`config.mk`:
```
export PLATFORM = asap7
export DESIGN_NAME = ara_apb_uart_tx
export DESIGN_NICKNAME = d
export VERILOG_FILES = /design/src/rtl/ara_apb_uart_tx.sv
export SDC_FILE = /design/constraint.sdc
export NUM_CORES = 1
export LEC_CHECK = 0
export BUFFER_PORTS_ARGS = -buffer_cell BUFx2_ASAP7_75t_R
export CAP_MARGIN = 20
export CELL_PAD_IN_SITES_DETAIL_PLACEMENT = 0
export CELL_PAD_IN_SITES_GLOBAL_PLACEMENT = 2
export CORE_AREA = 1.2 1.2 15.8 26.8
export CORNER = BC
export DETAILED_ROUTE_END_ITERATION = 12
export DIE_AREA = 0 0 17 28
export GPL_TIMING_DRIVEN = 0
export PLACE_DENSITY = 0.87
export SKIP_LAST_GASP = 1
export SLEW_MARGIN = 15
export SYNTH_ARGS = -nofsm -noshare
export SYNTH_HDL_FRONTEND = slang
export SYNTH_SLANG_ARGS = --single-unit
```
`constraint.sdc`:
```
# times in ps, capacitances in fF
create_clock -name clk_i -period 460 [get_ports clk_i]
set_clock_uncertainty 15 [all_clocks]
set_input_delay 23 -clock clk_i [delete_from_list [all_inputs] [get_ports clk_i]]
set_output_delay 23 -clock clk_i [all_outputs]
set_load 1 [all_outputs]
```
`src/rtl/ara_apb_uart_tx.sv`:
```
`timescale 1ns/1ps
// ara_apb_uart_tx: transmit-only UART with an APB3 slave port.
// CPU-written bytes are buffered in a FIFO and sent as 8N1 frames on tx_o.
//
// Ports:
//   clk_i, rst_ni                 clock, asynchronous active-low reset
//   psel_i, penable_i, pwrite_i   APB control (access = psel_i & penable_i)
//   paddr_i, pwdata_i             APB address (bits [11:0] decoded) / write data
//   prdata_o, pready_o, pslverr_o APB response (zero wait states)
//   tx_o                          serial output, idle high
//   irq_o                         level interrupt: FIFO empty and transmitter idle
//
// Register map: 0x000 THR (wo), 0x004 STATUS (ro), 0x008 DIV (rw, 16 bit)
//
// state   | meaning
// --------+-----------------------------------------------
// S_IDLE  | line high, waiting for a byte in the FIFO
// S_START | start bit (low) for bit_div cycles
// S_DATA  | 8 data bits, LSB first, bit_div cycles each
// S_STOP  | stop bit (high); pops the next byte directly
module ara_apb_uart_tx #(
    parameter int unsigned AddrWidth = 32,
    parameter int unsigned FifoDepth = 16,
    parameter logic [15:0] DivReset  = 16'd868
) (
    input  logic                 clk_i,
    input  logic                 rst_ni,
    input  logic                 psel_i,
    input  logic                 penable_i,
    input  logic                 pwrite_i,
    input  logic [AddrWidth-1:0] paddr_i,
    input  logic [31:0]          pwdata_i,
    output logic [31:0]          prdata_o,
    output logic                 pready_o,
    output logic                 pslverr_o,
    output logic                 tx_o,
    output logic                 irq_o
);

    localparam int unsigned PtrW = $clog2(FifoDepth);
    localparam logic [PtrW:0] PtrOne = 1;

    typedef enum logic [1:0] {S_IDLE, S_START, S_DATA, S_STOP} state_t;

    state_t        r_state, w_state_nxt;
    logic [7:0]    r_shift, w_shift_nxt;
    logic [2:0]    r_bit_cnt, w_bit_cnt_nxt;
    logic [15:0]   r_baud_cnt, w_baud_nxt;
    logic [15:0]   r_bit_div, w_bit_div_nxt;
    logic          r_tx, w_tx_nxt;
    logic          r_irq;
    logic [15:0]   r_div;

    logic [7:0]    r_mem [FifoDepth];
    logic [PtrW:0] r_wptr, r_rptr;
    logic [PtrW:0] w_level;
    logic [8:0]    w_level9;
    logic [7:0]    w_level_sat;
    logic          w_empty, w_full, w_push, w_pop, w_div_we, w_baud_tc;
    logic          w_access;
    logic [11:0]   w_addr;
    logic [15:0]   w_div_eff;
    logic [31:0]   w_status;
    logic          w_unused;

    assign w_access = psel_i & penable_i;
    assign w_addr   = paddr_i[11:0];
    assign w_unused = ^{paddr_i, pwdata_i[31:16]};

    // Pointers carry one extra wrap bit so full and empty are distinguishable.
    assign w_level  = r_wptr - r_rptr;
    assign w_empty  = (r_wptr == r_rptr);
    assign w_full   = (r_wptr[PtrW] != r_rptr[PtrW]) &&
                      (r_wptr[PtrW-1:0] == r_rptr[PtrW-1:0]);
    // The status field is 8 bits wide; a 256-deep full FIFO reads as 0xFF.
    assign w_level9    = 9'(w_level);
    assign w_level_sat = w_level9[8] ? 8'hFF : w_level9[7:0];
    assign w_status    = {16'h0, w_level_sat, 5'h0, (r_state != S_IDLE), w_full, w_empty};

    assign w_div_eff = (r_div == 16'd0) ? 16'd1 : r_div;
    assign w_baud_tc = (r_baud_cnt == r_bit_div - 16'd1);

    // A THR write into a full FIFO is still accepted when the transmitter
    // pops in the same cycle.
    always_comb begin
        prdata_o  = 32'h0;
        pslverr_o = 1'b0;
        w_push    = 1'b0;
        w_div_we  = 1'b0;
        if (w_access) begin
            case (w_addr)
                12'h000: begin
                    if (!pwrite_i)            pslverr_o = 1'b1;
                    else if (w_full && !w_pop) pslverr_o = 1'b1;
                    else                      w_push    = 1'b1;
                end
                12'h004: begin
                    if (pwrite_i) pslverr_o = 1'b1;
                    else          prdata_o  = w_status;
                end
                12'h008: begin
                    if (pwrite_i) w_div_we = 1'b1;
                    else          prdata_o = {16'h0, r_div};
                end
                default: pslverr_o = 1'b1;
            endcase
        end
    end

    assign pready_o = 1'b1;

    always_ff @(posedge clk_i) begin
        if (w_push) r_mem[r_wptr[PtrW-1:0]] <= pwdata_i[7:0];
    end

    always_ff @(posedge clk_i or negedge rst_ni) begin
        if (!rst_ni) begin
            r_wptr <= '0;
            r_rptr <= '0;
            r_div  <= DivReset;
        end else begin
            if (w_push)   r_wptr <= r_wptr + PtrOne;
            if (w_pop)    r_rptr <= r_rptr + PtrOne;
            if (w_div_we) r_div  <= pwdata_i[15:0];
        end
    end

    always_comb begin
        w_state_nxt   = r_state;
        w_shift_nxt   = r_shift;
        w_bit_cnt_nxt = r_bit_cnt;
        w_baud_nxt    = r_baud_cnt;
        w_bit_div_nxt = r_bit_div;
        w_pop         = 1'b0;
        w_tx_nxt      = 1'b1;
        case (r_state)
            S_IDLE: begin
                if (!w_empty) w_pop = 1'b1;
            end
            S_START: begin
                if (w_baud_tc) begin
                    w_baud_nxt  = 16'd0;
                    w_state_nxt = S_DATA;
                end else begin
                    w_baud_nxt = r_baud_cnt + 16'd1;
                end
            end
            S_DATA: begin
                if (w_baud_tc) begin
                    w_baud_nxt    = 16'd0;
                    w_shift_nxt   = {1'b0, r_shift[7:1]};
                    w_bit_cnt_nxt = r_bit_cnt + 3'd1;
                    if (r_bit_cnt == 3'd7) w_state_nxt = S_STOP;
                end else begin
                    w_baud_nxt = r_baud_cnt + 16'd1;
                end
            end
            S_STOP: begin
                if (w_baud_tc) begin
                    w_baud_nxt = 16'd0;
                    if (!w_empty) w_pop = 1'b1;
                    else          w_state_nxt = S_IDLE;
                end else begin
                    w_baud_nxt = r_baud_cnt + 16'd1;
                end
            end
            default: w_state_nxt = S_IDLE;
        endcase
        // bit_div is captured here so DIV writes only affect later frames.
        if (w_pop) begin
            w_state_nxt   = S_START;
            w_shift_nxt   = r_mem[r_rptr[PtrW-1:0]];
            w_bit_div_nxt = w_div_eff;
            w_bit_cnt_nxt = 3'd0;
            w_baud_nxt    = 16'd0;
        end
        // tx_o is registered from the next state so the line never glitches.
        case (w_state_nxt)
            S_START: w_tx_nxt = 1'b0;
            S_DATA:  w_tx_nxt = w_shift_nxt[0];
            default: w_tx_nxt = 1'b1;
        endcase
    end

    always_ff @(posedge clk_i or negedge rst_ni) begin
        if (!rst_ni) begin
            r_state    <= S_IDLE;
            r_shift    <= 8'h0;
            r_bit_cnt  <= 3'd0;
            r_baud_cnt <= 16'd0;
            r_bit_div  <= 16'd1;
            r_tx       <= 1'b1;
            r_irq      <= 1'b1;
        end else begin
            r_state    <= w_state_nxt;
            r_shift    <= w_shift_nxt;
            r_bit_cnt  <= w_bit_cnt_nxt;
            r_baud_cnt <= w_baud_nxt;
            r_bit_div  <= w_bit_div_nxt;
            r_tx       <= w_tx_nxt;
            r_irq      <= w_empty && (r_state == S_IDLE);
        end
    end

    assign tx_o  = r_tx;
    assign irq_o = r_irq;

endmodule

```
* Word level (Yosys, flattened, before mapping)
Memory sizes are Yosys's and may differ from the RTL's.
Index checks and enable logic that the tools add are counted.
** Word-level totals
- Word-level logic and storage cells :: 82
- Bits of input ports :: 69
- Flip-flop bits (word level) :: 73
- Memory bits (writable) :: 128
- Memories :: 1
** Cells by class
- $add $sub $neg :: 6
- Bitwise logic cells :: 1
- Mux-type cells :: 38
- Equal/unequal tests :: 12
- Reductions and logical operators :: 13
** Memories
- r_mem :: depth 16, width 8, rd ports 1, clocked after Yosys merged registers in 0, wr ports 1, RTL line 54 : logic [7:0] r_mem [FifoDepth];
** Operator list (count)
- $mux W16 :: 5
- $mux W32 :: 1
- $pmux W16 S2 :: 1
- $mux W8 :: 3
- $add A16 B1 Y16 const B :: 1
- $eq A16 B16 Y1 :: 1
- $logic_not A16 Y1 :: 1
- $sub A16 B1 Y16 const B :: 1
- $mux W1 :: 14
- $mux W13 :: 1
- $eq A12 B3 Y1 const B :: 1
- $eq A12 B4 Y1 const B :: 1
- $logic_not A12 Y1 :: 1
- $mux W2 :: 6
- $add A5 B1 Y5 const B :: 2
- $mux W3 :: 3
- $reduce_bool A2 Y1 :: 4
- $eq A2 B2 Y1 const B :: 3
- $pmux W2 S3 :: 1
- $eq A5 B5 Y1 :: 1
- $sub A5 B5 Y5 :: 1
- $eq A2 B1 Y1 const B :: 2
- $eq A4 B4 Y1 :: 1
- $pmux W1 S2 :: 2
- other kinds (10) :: 12

* Depth between registers and ports, before layout
Gate-level depths: netlist of the first run.
- Depth in word-level cells :: 12
- Gate-level depth with buffers :: 13

* Worst setup path before layout of the first run
Ideal clock, no wire load.
- Path kind :: reg2reg
- Start point :: register r_bit_div[0]
- End point :: register r_wptr[4]
- Cell stages (with the launch flop) :: 12
- Clock period less this slack :: 325.9 ps
- Data required time :: 430.3 ps
- Slack :: 134.1 ps
- Data arrival time :: 296.2 ps
- Path buffers :: 3
- Library setup time :: 14.7 ps
- Cell sequence :: DFFASRHQNx1 AND5x2 AND4x2 AND4x1 OR2x2 AND5x2 AOI21x1 BUFx6f AO211x2 BUFx6f BUFx12f XOR2x2
** On the way
- Longest elaborated chain between the ends :: 10
** Ends and longest elaborated chain
- from (decl) :: RTL line 49 : logic [15:0] r_bit_div, w_bit_div_nxt;
- from (signal assigned) :: RTL line 199 : r_bit_div <= w_bit_div_nxt;
- $sub A16 B1 Y16 :: RTL line 81 : assign w_baud_tc = (r_baud_cnt == r_bit_div - 16'd1);
- $eq A16 B16 Y1 :: RTL line 81
- $mux W1 :: RTL line 159 : if (w_baud_tc) begin
- $pmux W1 S2 :: RTL line 136 : case (r_state)
- $logic_not A1 Y1 :: RTL line 94 : else if (w_full && !w_pop) pslverr_o = 1'b1;
- $logic_and A1 B1 Y1 :: RTL line 94
- $mux W1 :: RTL line 94
- $mux W1 :: RTL line 93 : if (!pwrite_i) pslverr_o = 1'b1;
- $mux W1 :: RTL line 91 : case (w_addr)
- $mux W1 :: RTL line 90 : if (w_access) begin
- to (signal assigned) :: RTL line 122 : if (w_push) r_wptr <= r_wptr + PtrOne;
- to (decl) :: RTL line 55 : logic [PtrW:0] r_wptr, r_rptr;
Every way passes these cells.
A chain may end at the register's enable or synchronous reset.

* Final worst setup path of the first run
- Start point :: register r_bit_div[3]
- End point :: output pslverr_o
** On the way
- Longest elaborated chain between the ends :: 10
** Ends and longest elaborated chain
- $sub A16 B1 Y16 :: RTL line 81
- $eq A16 B16 Y1 :: RTL line 81
- $mux W1 :: RTL line 159
- $pmux W1 S2 :: RTL line 136
- $logic_not A1 Y1 :: RTL line 94
- $logic_and A1 B1 Y1 :: RTL line 94
- $mux W1 :: RTL line 94
- $mux W1 :: RTL line 93
- $pmux W1 S3 :: RTL line 91
- $mux W1 :: RTL line 90
- to (decl) :: RTL line 35 : output logic pslverr_o,
Every way passes these cells.

==> reports/metrics.csv, run 1 <==
metric;value;unit
postCtsResizedCells;0;
yosysTopAreaCell;DFFHQNx1;
dp.final_hpwl;3010;µm
dr_total_vias;11200;
syn_to_final_growth;14.3;%
hold_violations;0;
required;422;ps
die_height;28;µm
synth_area_leaders;DFFHQNx1 23%, DFFASRHQNx1 17%, NAND2x1 10%, OA21x2 9.4%, OA211x2 3.9%;
yosysWarnings;1;
power_density;6170;nW/µm²
tightest_slew;88.2;ps
pre_cts_ws;103;ps
pin_count;105;
rsz0062_at_grt;false;
drt-initial-drc-count;173;
hold_class;in2async;
fill_cells;1970;
finalCritPeriodShare;92.6;%
first_pass_iters;4;
place_inst;1525;
worstPathCellList;AND5x2, AND4x2, AND4x1, OR2x2, AND5x2, AOI21x1, BUFx6f, BUFx3, AO21x1, AND4x1, BUFx2;
gp_congestion;0.605;
crit_arrival;388;ps
max_stage_delay;62;ps
synth.distinct_cells;38;
synth_most_common_cell;NAND2x1;
leakage;127;nW
holdWs;2.86;ps
grt_pass1_vias;10200;
finalNonFillerCells;1608;
drc_errors;0;
startpoint_type;register;
cts.sinks;201;
relSlewSlack;72.4;%
wirelength;3970;µm
critPathMaxFanout;10;
grt_pass1_wl;5890;µm
initial_core_util;43.4;%
die_area;476;µm²
multi_input_area;82.1;µm²
grt_max_degree;30;
wire_per_inst;2.47;µm
setup_viol;0;
slowest_stage;DFFASRHQNx1;
rows;94;
critPathKind;reg2out;
ctsHtreeMaxLevel;1;
cts_tree;built;
fin_tns_setup;0;ps
seq_area_frac_synth;40.6;%
clk_pin_slew;15;ps
grt_usage;9.97;%
clock_path_buffers;3;
design.core.area;369;µm²
synth-seq-cells;201;
drive_gt1_share;39.5;%
fin_crit;426;ps
synthTopCellsByCount;189 x NAND2x1, 148 x OA21x2, 128 x DFFHQNx1, 97 x INVx1;
n_antenna_cell;0;
viasPerCell;6.98;
nets;1485;
clock_latency;63;ps
synth_top_area_share;23.3;%
crit_path_end_kind;primary output;
clockRootBuffer;BUFx8;
total_power;1.13;mW
vdd_ir_drop_max;3190;µV
syn_avg_cell_area;0.134;µm²
grt_overflow;0;
ant_nets;0;
finalWorstSetupSlack;34.0;ps
io_buffers;51;
final-max-slew-violation-count;0;
reg2regPathDepth;11;
netlist_area;160;µm²
fmax;2.35;GHz
postSynthCellCount;1196;
die_w;17;µm
synthArstFlopShare;36.3;%
drv_cap;0;
synth_ff_type;DFFHQNx1;
seqCellArea;65.0;µm²
cts_buffers;12;
outcome;complete, no violations;
==> power breakdown <==
part           switching (mW)  internal (mW)
combinational          0.0293         0.0186
clock                   0.240          0.246
sequential           0.000272          0.595
==> per-stage QoR <==
step	util (%)	instance area, µm²
6_report	49.6	183
5_1_grt	49.6	183
4_1_cts	49.6	183
3_5_place_dp	47.2	174
3_3_place_gp	47.0	173
2_1_floorplan	-	164
==> final cells by class <==
cell class | instances | area share [%]
clock inverters | 3 | 0.263
multi-input cells | 798 | 44.9
well taps | 188 | 3.00
plain buffers | 98 | 4.74
clock buffers | 17 | 2.22
inverters | 97 | 2.32
tie cells | 90 | 2.15
repair buffers | 116 | 4.89
flip-flops and latches | 201 | 35.5
==> placed cells by master (no fill, tap or decap), drive strengths merged, types with 2 or more instances in the layout <==
cell type	synthesis	layout
AND2	53	53
AND3	42	42
AND4	12	12
AND5	9	9
AO21	71	71
AO211	15	15
AO32	3	3
AOI21	23	23
BUF	98	231
DFFASRHQN	73	73
DFFHQN	128	128
FA	2	2
INV	97	99
NAND2	190	190
NAND3	2	2
NOR2	37	37
NOR3	3	3
OA21	148	148
OA211	54	54
OAI21	24	24
OAI22	8	8
OR2	9	9
OR3	44	44
OR4	13	13
TIEHI	1	74
TIELO	1	16
XNOR2	23	23
XOR2	10	10
==> registers in the layout (all words and copies together), names as in the netlist <==
| signal | count |
|---|---|
| r_baud_cnt | 16 |
| r_rptr | 5 |
| r_bit_div | 16 |
| r_mem | 128 |
| tx_o | 1 |
| r_shift | 8 |
| r_state | 2 |
| irq_o | 1 |
| r_bit_cnt | 3 |
| r_wptr | 5 |
| r_div | 16 |
==> routing by layer <==
metal | routed length [µm] | GRT usage (%)
M6 | 0 | 0
M7 | 0 | 0
M4 | 212 | 1.11
M3 | 2330 | 24.7
M2 | 1330 | 19.5
M5 | 101 | 2.05
==> worst paths after layout <==
| kind | startpoint | endpoint | slack (ps) |
|---|---|---|---|
| min in group clk_i | pwdata_i[3] | r_mem[5][3] | 5 |
| setup reg to reg | r_bit_div[3] | r_wptr[4] | 97 |
| hold reg to reg | r_bit_cnt[2] | r_bit_cnt[2] | 24 |
| setup / recovery | r_bit_div[3] | pslverr_o | 34 |
| max in group asynchronous | rst_ni | r_div[5] | 359 |
| hold / removal | rst_ni | r_baud_cnt[7] | 3 |
==> timing repair <==
| action | in CTS | in global routing |
|---|---|---|
| setup buffers | 0 | 0 |
| hold buffers | 63 | 0 |
| endpoints found under the hold margin | 103 | 0 |
==> cell families (layout without fill, tap and decap cells) <==
family,count (synthesis),after routing,share of synthesized area [%]
other,2,90,0.0546
buffers and inverters,195,331,8.07
DFF,201,201,40.6
and+or+nand+nor,415,415,23.7
AOI/OAI and AO/OA,347,347,24.0
adders and majority gates,3,3,0.337
xor gates and xnor gates,33,33,3.30
==> critical path, delay by kind of cell (launching register included) <==
family	cells	cell delay [ps]
flops	1	62
buf+inv	3	58
compound gates	2	31
simple gates	6	166
Note: power is estimated with default switching activity, not from simulation.
==> run 2: changes to the inputs <==
ABC_AREA = 1   (was not set)
CORE_AREA = 1 1 16.7 28.6   (was 1.2 1.2 15.8 26.8)
DIE_AREA = 0 0 17.7 29.6   (was 0 0 17 28)
PLACE_DENSITY = 0.88   (was 0.87)
==> reports/metrics.csv, run 2 <==
metric;value;unit
cts_hold_buf;63;
critPathMaxFanout;10;
total_power;1.15;mW
ctsHtreeMaxLevel;1;
grt_pass1_wl;6920;µm
crit_path_end_kind;register;
grt_usage;10.6;%
outcome;complete, no violations;
cts_setup_buffers;0;
whs_endpoint;r_mem[8][5];
hold_class;in2reg;
final-max-slew-violation-count;0;
drt-initial-drc-count;245;
first_pass_iters;4;
synth-seq-cells;201;
synth_area_leaders;DFFHQNx1 20%, DFFASRHQNx1 15%, NOR3x1 10%, NOR2x1 9.9%, AOI21x1 8.5%;
setup_viol;0;
cts_tree;built;
syn_to_final_growth;12.0;%
grtUsagem4;1.01;%
grt.busiest_layer;M3;
die_height;29.6;µm
fin_crit;419;ps
wirelength;4640;µm
worstHoldPathCells;5;
relSlewSlack;68.0;%
synth_most_common_cell;INVx1;
required;497;ps
fmax;2.38;GHz
fin_tns_setup;0;ps
m2_usage;20.5;%
nets;1752;
fill_cells;2380;
syn_avg_cell_area;0.127;µm²
pin_count;105;
startpoint_type;register;
r2r-start;r_bit_div[4];
clk_pin_slew;18;ps
postCtsResizedCells;0;
grt_overflow;0;
dp.final_hpwl;3640;µm
reg2regPathDepth;17;
cts_buffers;12;
wire_per_inst;2.46;µm
synthArstFlopShare;36.3;%
gp_congestion;0.583;
rsz0062_at_grt;false;
dr_total_vias;12900;
layout_common_cells;225 x INVx1, 212 x NOR2x1, 197 x BUFx2, 136 x AOI21x1, 128 x DFFHQNx1;
clockRootBuffer;BUFx8;
die_area;524;µm²
synth_ff_type;DFFHQNx1;
netlist_area;187;µm²
synth.distinct_cells;41;
drive_gt1_share;22.7;%
finalCritPeriodShare;91.2;%
ff2ff_setup_slack;41;ps
worstHoldStart;pwdata_i[5];
viasPerCell;6.83;
hold_violations;0;
largest_reg_flops;128;
design.core.area;427;µm²
synth_top_area_share;20.0;%
io_buffers;42;
r2r_end;r_mem[5][7];
tightest_slew;102;ps
drv_cap;0;
grtUsagem3;27.3;%
n_antenna_cell;0;
leakage;128;nW
seq_area_frac_synth;34.8;%
clock_path_buffers;3;
power_density;5470;nW/µm²
initial_core_util;43.8;%
critPathKind;reg2reg;
crit_arrival;456;ps
drc_errors;0;
postSynthCellCount;1471;
clock_latency;64;ps
cts.sinks;201;
vdd_ir_drop_max;4500;µV
yosysTopAreaCell;DFFHQNx1;
die_w;17.7;µm
ant_nets;0;
rows;101;
final_common_cell;INVx1;
synthTopCellsByCount;225 x INVx1, 212 x NOR2x1, 136 x AOI21x1, 128 x DFFHQNx1, 118 x NOR3x1;
grt_max_degree;35;
yosysWarnings;1;
grt_pass1_vias;12000;
run 2: cell types whose count changed in the layout (fill, tap and decap cells not counted), sizes merged, moves of 23 or more:
cell / delta
AO221: +23
AOI21: +113
INV: +133
NAND2: -108
NOR2: +184
NOR3: +115
OA21: -93
OA211: -47
run 2: worst max path at each step:
stage	endpoint	startpoint	cells after the start
after detailed placement	r_mem[3][7]	r_bit_div[4]	18
after floorplan	r_mem[0][5]	r_bit_div[4]	18
after CTS	pslverr_o	r_bit_div[4]	15
final	r_mem[5][7]	r_bit_div[4]	17
after global placement	r_mem[3][7]	r_bit_div[4]	18
after global routing	r_mem[3][7]	r_bit_div[4]	18
run 2: worst max-delay path: stages, from the launching register on:
cell and delay (ps):
DFFASRHQNx1 62, NAND2x1 28, INVx1 22, NAND2x2 19
NOR2x1 16, NAND2x1 11, XNOR2x2 25, NOR2x2 11
NAND2x1 13, NOR2x1 10, AOI21x1 18, OAI21x1 12
BUFx6f 18, NAND3x1 40, BUFx3 38, NOR3x1 12
BUFx2 17, NOR2x1 6
run 2: where the power goes:
part / switching, mW / leakage, nW / internal, mW
combinational: 0.0364 / 94.7 / 0.0196
sequential: 0.000188 / 29.2 / 0.597
clock: 0.240 / 4.20 / 0.252
total: 0.277 / 128 / 0.869
run 2: metal layers:
| metal | part of all wire, % | wire, µm |
|---|---|---|
| M4 | 4.6 | 213 |
| M6 | 0 | 0 |
| M7 | 0 | 0 |
| M5 | 1.6 | 76 |
| M2 | 34 | 1570 |
| M3 | 60 | 2780 |
run 2: cell type report:
cell class              count  area (µm²)  share of cell area [%]
plain buffers             114        9.64                    4.60
clock inverters             3       0.219                   0.104
multi-input cells         925         102                    48.7
inverters                 229        10.1                    4.83
repair buffers            108        8.37                    4.00
tie cells                  90        3.94                    1.88
flip-flops and latches    201        65.0                    31.0
well taps                 202        5.89                    2.81
clock buffers              17        4.17                    1.99
run 2: metrics by stage:
stage          instance area [µm²]  cells  worst slack [ps]  hold slack [ps]  util [%]
3_3_place_gp                   200   1803              48.5             22.8      46.8
3_5_place_dp                   200   1805              48.1             12.2      46.9
4_1_cts                        209   1888              43.2            0.802      49.0
2_1_floorplan                  191   1559              98.3            -17.8         -
5_1_grt                        209   1889              29.7             1.55      49.0
6_report                       209   1889              40.6             2.08      49.0
run 2: kinds of logic (layout without fill, tap and decap cells):
kind of cell    count (synthesis)  after routing  synth area share, %
compound gates                355            355                 20.9
flops                         201            201                 34.8
xor+xnor                       25             25                 2.15
fa+ha+maj                       3              3                0.289
other cells                     2             90               0.0468
buf+inv                       343            471                 10.6
simple gates                  542            542                 31.3
==> run 3: changes to the inputs <==
CTS_BUF_LIST = BUFx16f_ASAP7_75t_R   (was not set)
==> reports/metrics.csv, run 3 (synthesis gave the netlist of run 2 again) <==
metric;value;unit
fin_tns_setup;0;ps
timing.critical_path.mode_cell;NAND2x1;
grt_max_degree;35;
cts.sinks;201;
max_stage_delay;62;ps
cts_tree;built;
pre_cts_ws;48.1;ps
rsz0062_at_grt;false;
io_buffers;42;
slowest_stage;DFFASRHQNx1;
ant_nets;0;
tightest_slew;102;ps
postCtsResizedCells;0;
wirelength;4640;µm
hold_class;in2reg;
rows;101;
grt_pass1_wl;6910;µm
die_area;524;µm²
vdd_ir_drop_max;4520;µV
ff2ff_setup_slack;43;ps
reg2regPathDepth;18;
r2r-start;r_bit_div[4];
nets;1745;
die_w;17.7;µm
final_common_cell;INVx1;
clock_latency;55;ps
holdWs;5.15;ps
grt_usage;10.6;%
leakage;128;nW
critPathMaxFanout;10;
drc_errors;0;
n_antenna_cell;0;
viasPerCell;6.81;
dp.final_hpwl;3640;µm
outcome;complete, no violations;
ctsHtreeMaxLevel;1;
layout_common_cells;229 x INVx1, 212 x NOR2x1, 188 x BUFx2, 136 x AOI21x1, 128 x DFFHQNx1;
cp_num_buf_inv;5;
critical_path.top_delay_family;simple AND/OR/NAND/NOR gates;
grt_pass1_vias;12000;
largest_reg_flops;128;
startpoint_type;register;
wire_per_inst;2.46;µm
cts_hold_buf;57;
crit_path_end;r_mem[0][6];
r2r_end;r_mem[0][6];
dr_total_vias;12800;
first_pass_iters;4;
pin_count;105;
fmax;2.40;GHz
finalWorstSetupSlack;43.0;ps
utilization;48.9;%
design.core.area;427;µm²
drive_gt1_share;22.1;%
gp_congestion;0.583;
cts_setup_buffers;0;
fin_crit;417;ps
cts_buffers;12;
drt-initial-drc-count;227;
clock_path_buffers;3;
power_density;5550;nW/µm²
clockRootBuffer;BUFx16f;
crit_arrival;444;ps
required;487;ps
worstPathCellList;NAND2x1, INVx1, NAND2x2, NOR2x1, NAND2x1, XNOR2x2, NOR2x2, NAND2x1, NOR2x1, AOI21x1, OAI21x1, BUFx6f, NAND2x2, BUFx12f, INVx5, BUFx12f, AO21x1, NAND2x1;
die_height;29.6;µm
grt_overflow;0;
finalCritPeriodShare;90.7;%
crit_cells;18;
relSlewSlack;68.0;%
initial_core_util;43.8;%
syn_to_final_growth;11.9;%
crit_path_end_kind;register;
startpoint;r_bit_div[4];
hold_violations;0;
final-max-slew-violation-count;0;
critPathKind;reg2reg;
setup_viol;0;
drv_cap;0;
clk_pin_slew;14;ps
## run 3: power by group
part / internal (mW) / switching (mW)
Clock: 0.264 / 0.244
Combinational: 0.0192 / 0.0363
Sequential: 0.598 / 0.000188
## run 3: area by class of cell
class / instances / area (µm²)
Tie cell: 90 / 3.94
Multi-Input combinational cell: 925 / 102
Tap cell: 202 / 5.89
Sequential cell: 201 / 65.0
Timing Repair Buffer: 101 / 7.86
Clock buffer: 13 / 4.17
Fill cell: 2356 / 218
Inverter: 229 / 10.1
Buffer: 114 / 9.64
Clock inverter: 7 / 0.394
## run 3: metal layers
layer | vias to the layer above | wire length, µm | track usage, % | share of wire, %
M1 | 5034 | - | - | -
M2 | 7274 | 1570 | 20.5 | 34
M3 | 451 | 2770 | 27.1 | 60
M4 | 56 | 213 | 1.05 | 4.6
M5 | 0 | 88 | 1.74 | 1.9
M6 | 0 | 0 | 0 | 0
M7 | - | 0 | 0 | 0
## run 3: tightest hold or removal path: cells and delay by family
kind	cells	cell delay [ps]
buffers and inverters	4	48
AOI/OAI and AO/OA	1	14
## run 3: worst min path at each step
stage            startpoint            end  slack (ps)  cells past startpoint
2_1_floorplan        rst_ni          irq_o         -18                      0
5_1_grt        pwdata_i[11]      r_div[11]           2                      5
4_1_cts        pwdata_i[11]      r_div[11]         0.5                      5
6_report       pwdata_i[11]      r_div[11]           5                      5
3_3_place_gp     r_shift[7]     r_shift[7]          23                      1
3_5_place_dp         rst_ni  r_baud_cnt[5]          12                      1
## run 3: per-stage QoR
stage	area [µm²]	instances	total power [mW]
CTS	209	1882	1.17
global placement	200	1803	0.661
floorplan	191	1559	0.645
global route	209	1882	1.18
finish	209	1882	1.16
detailed placement	200	1805	0.663
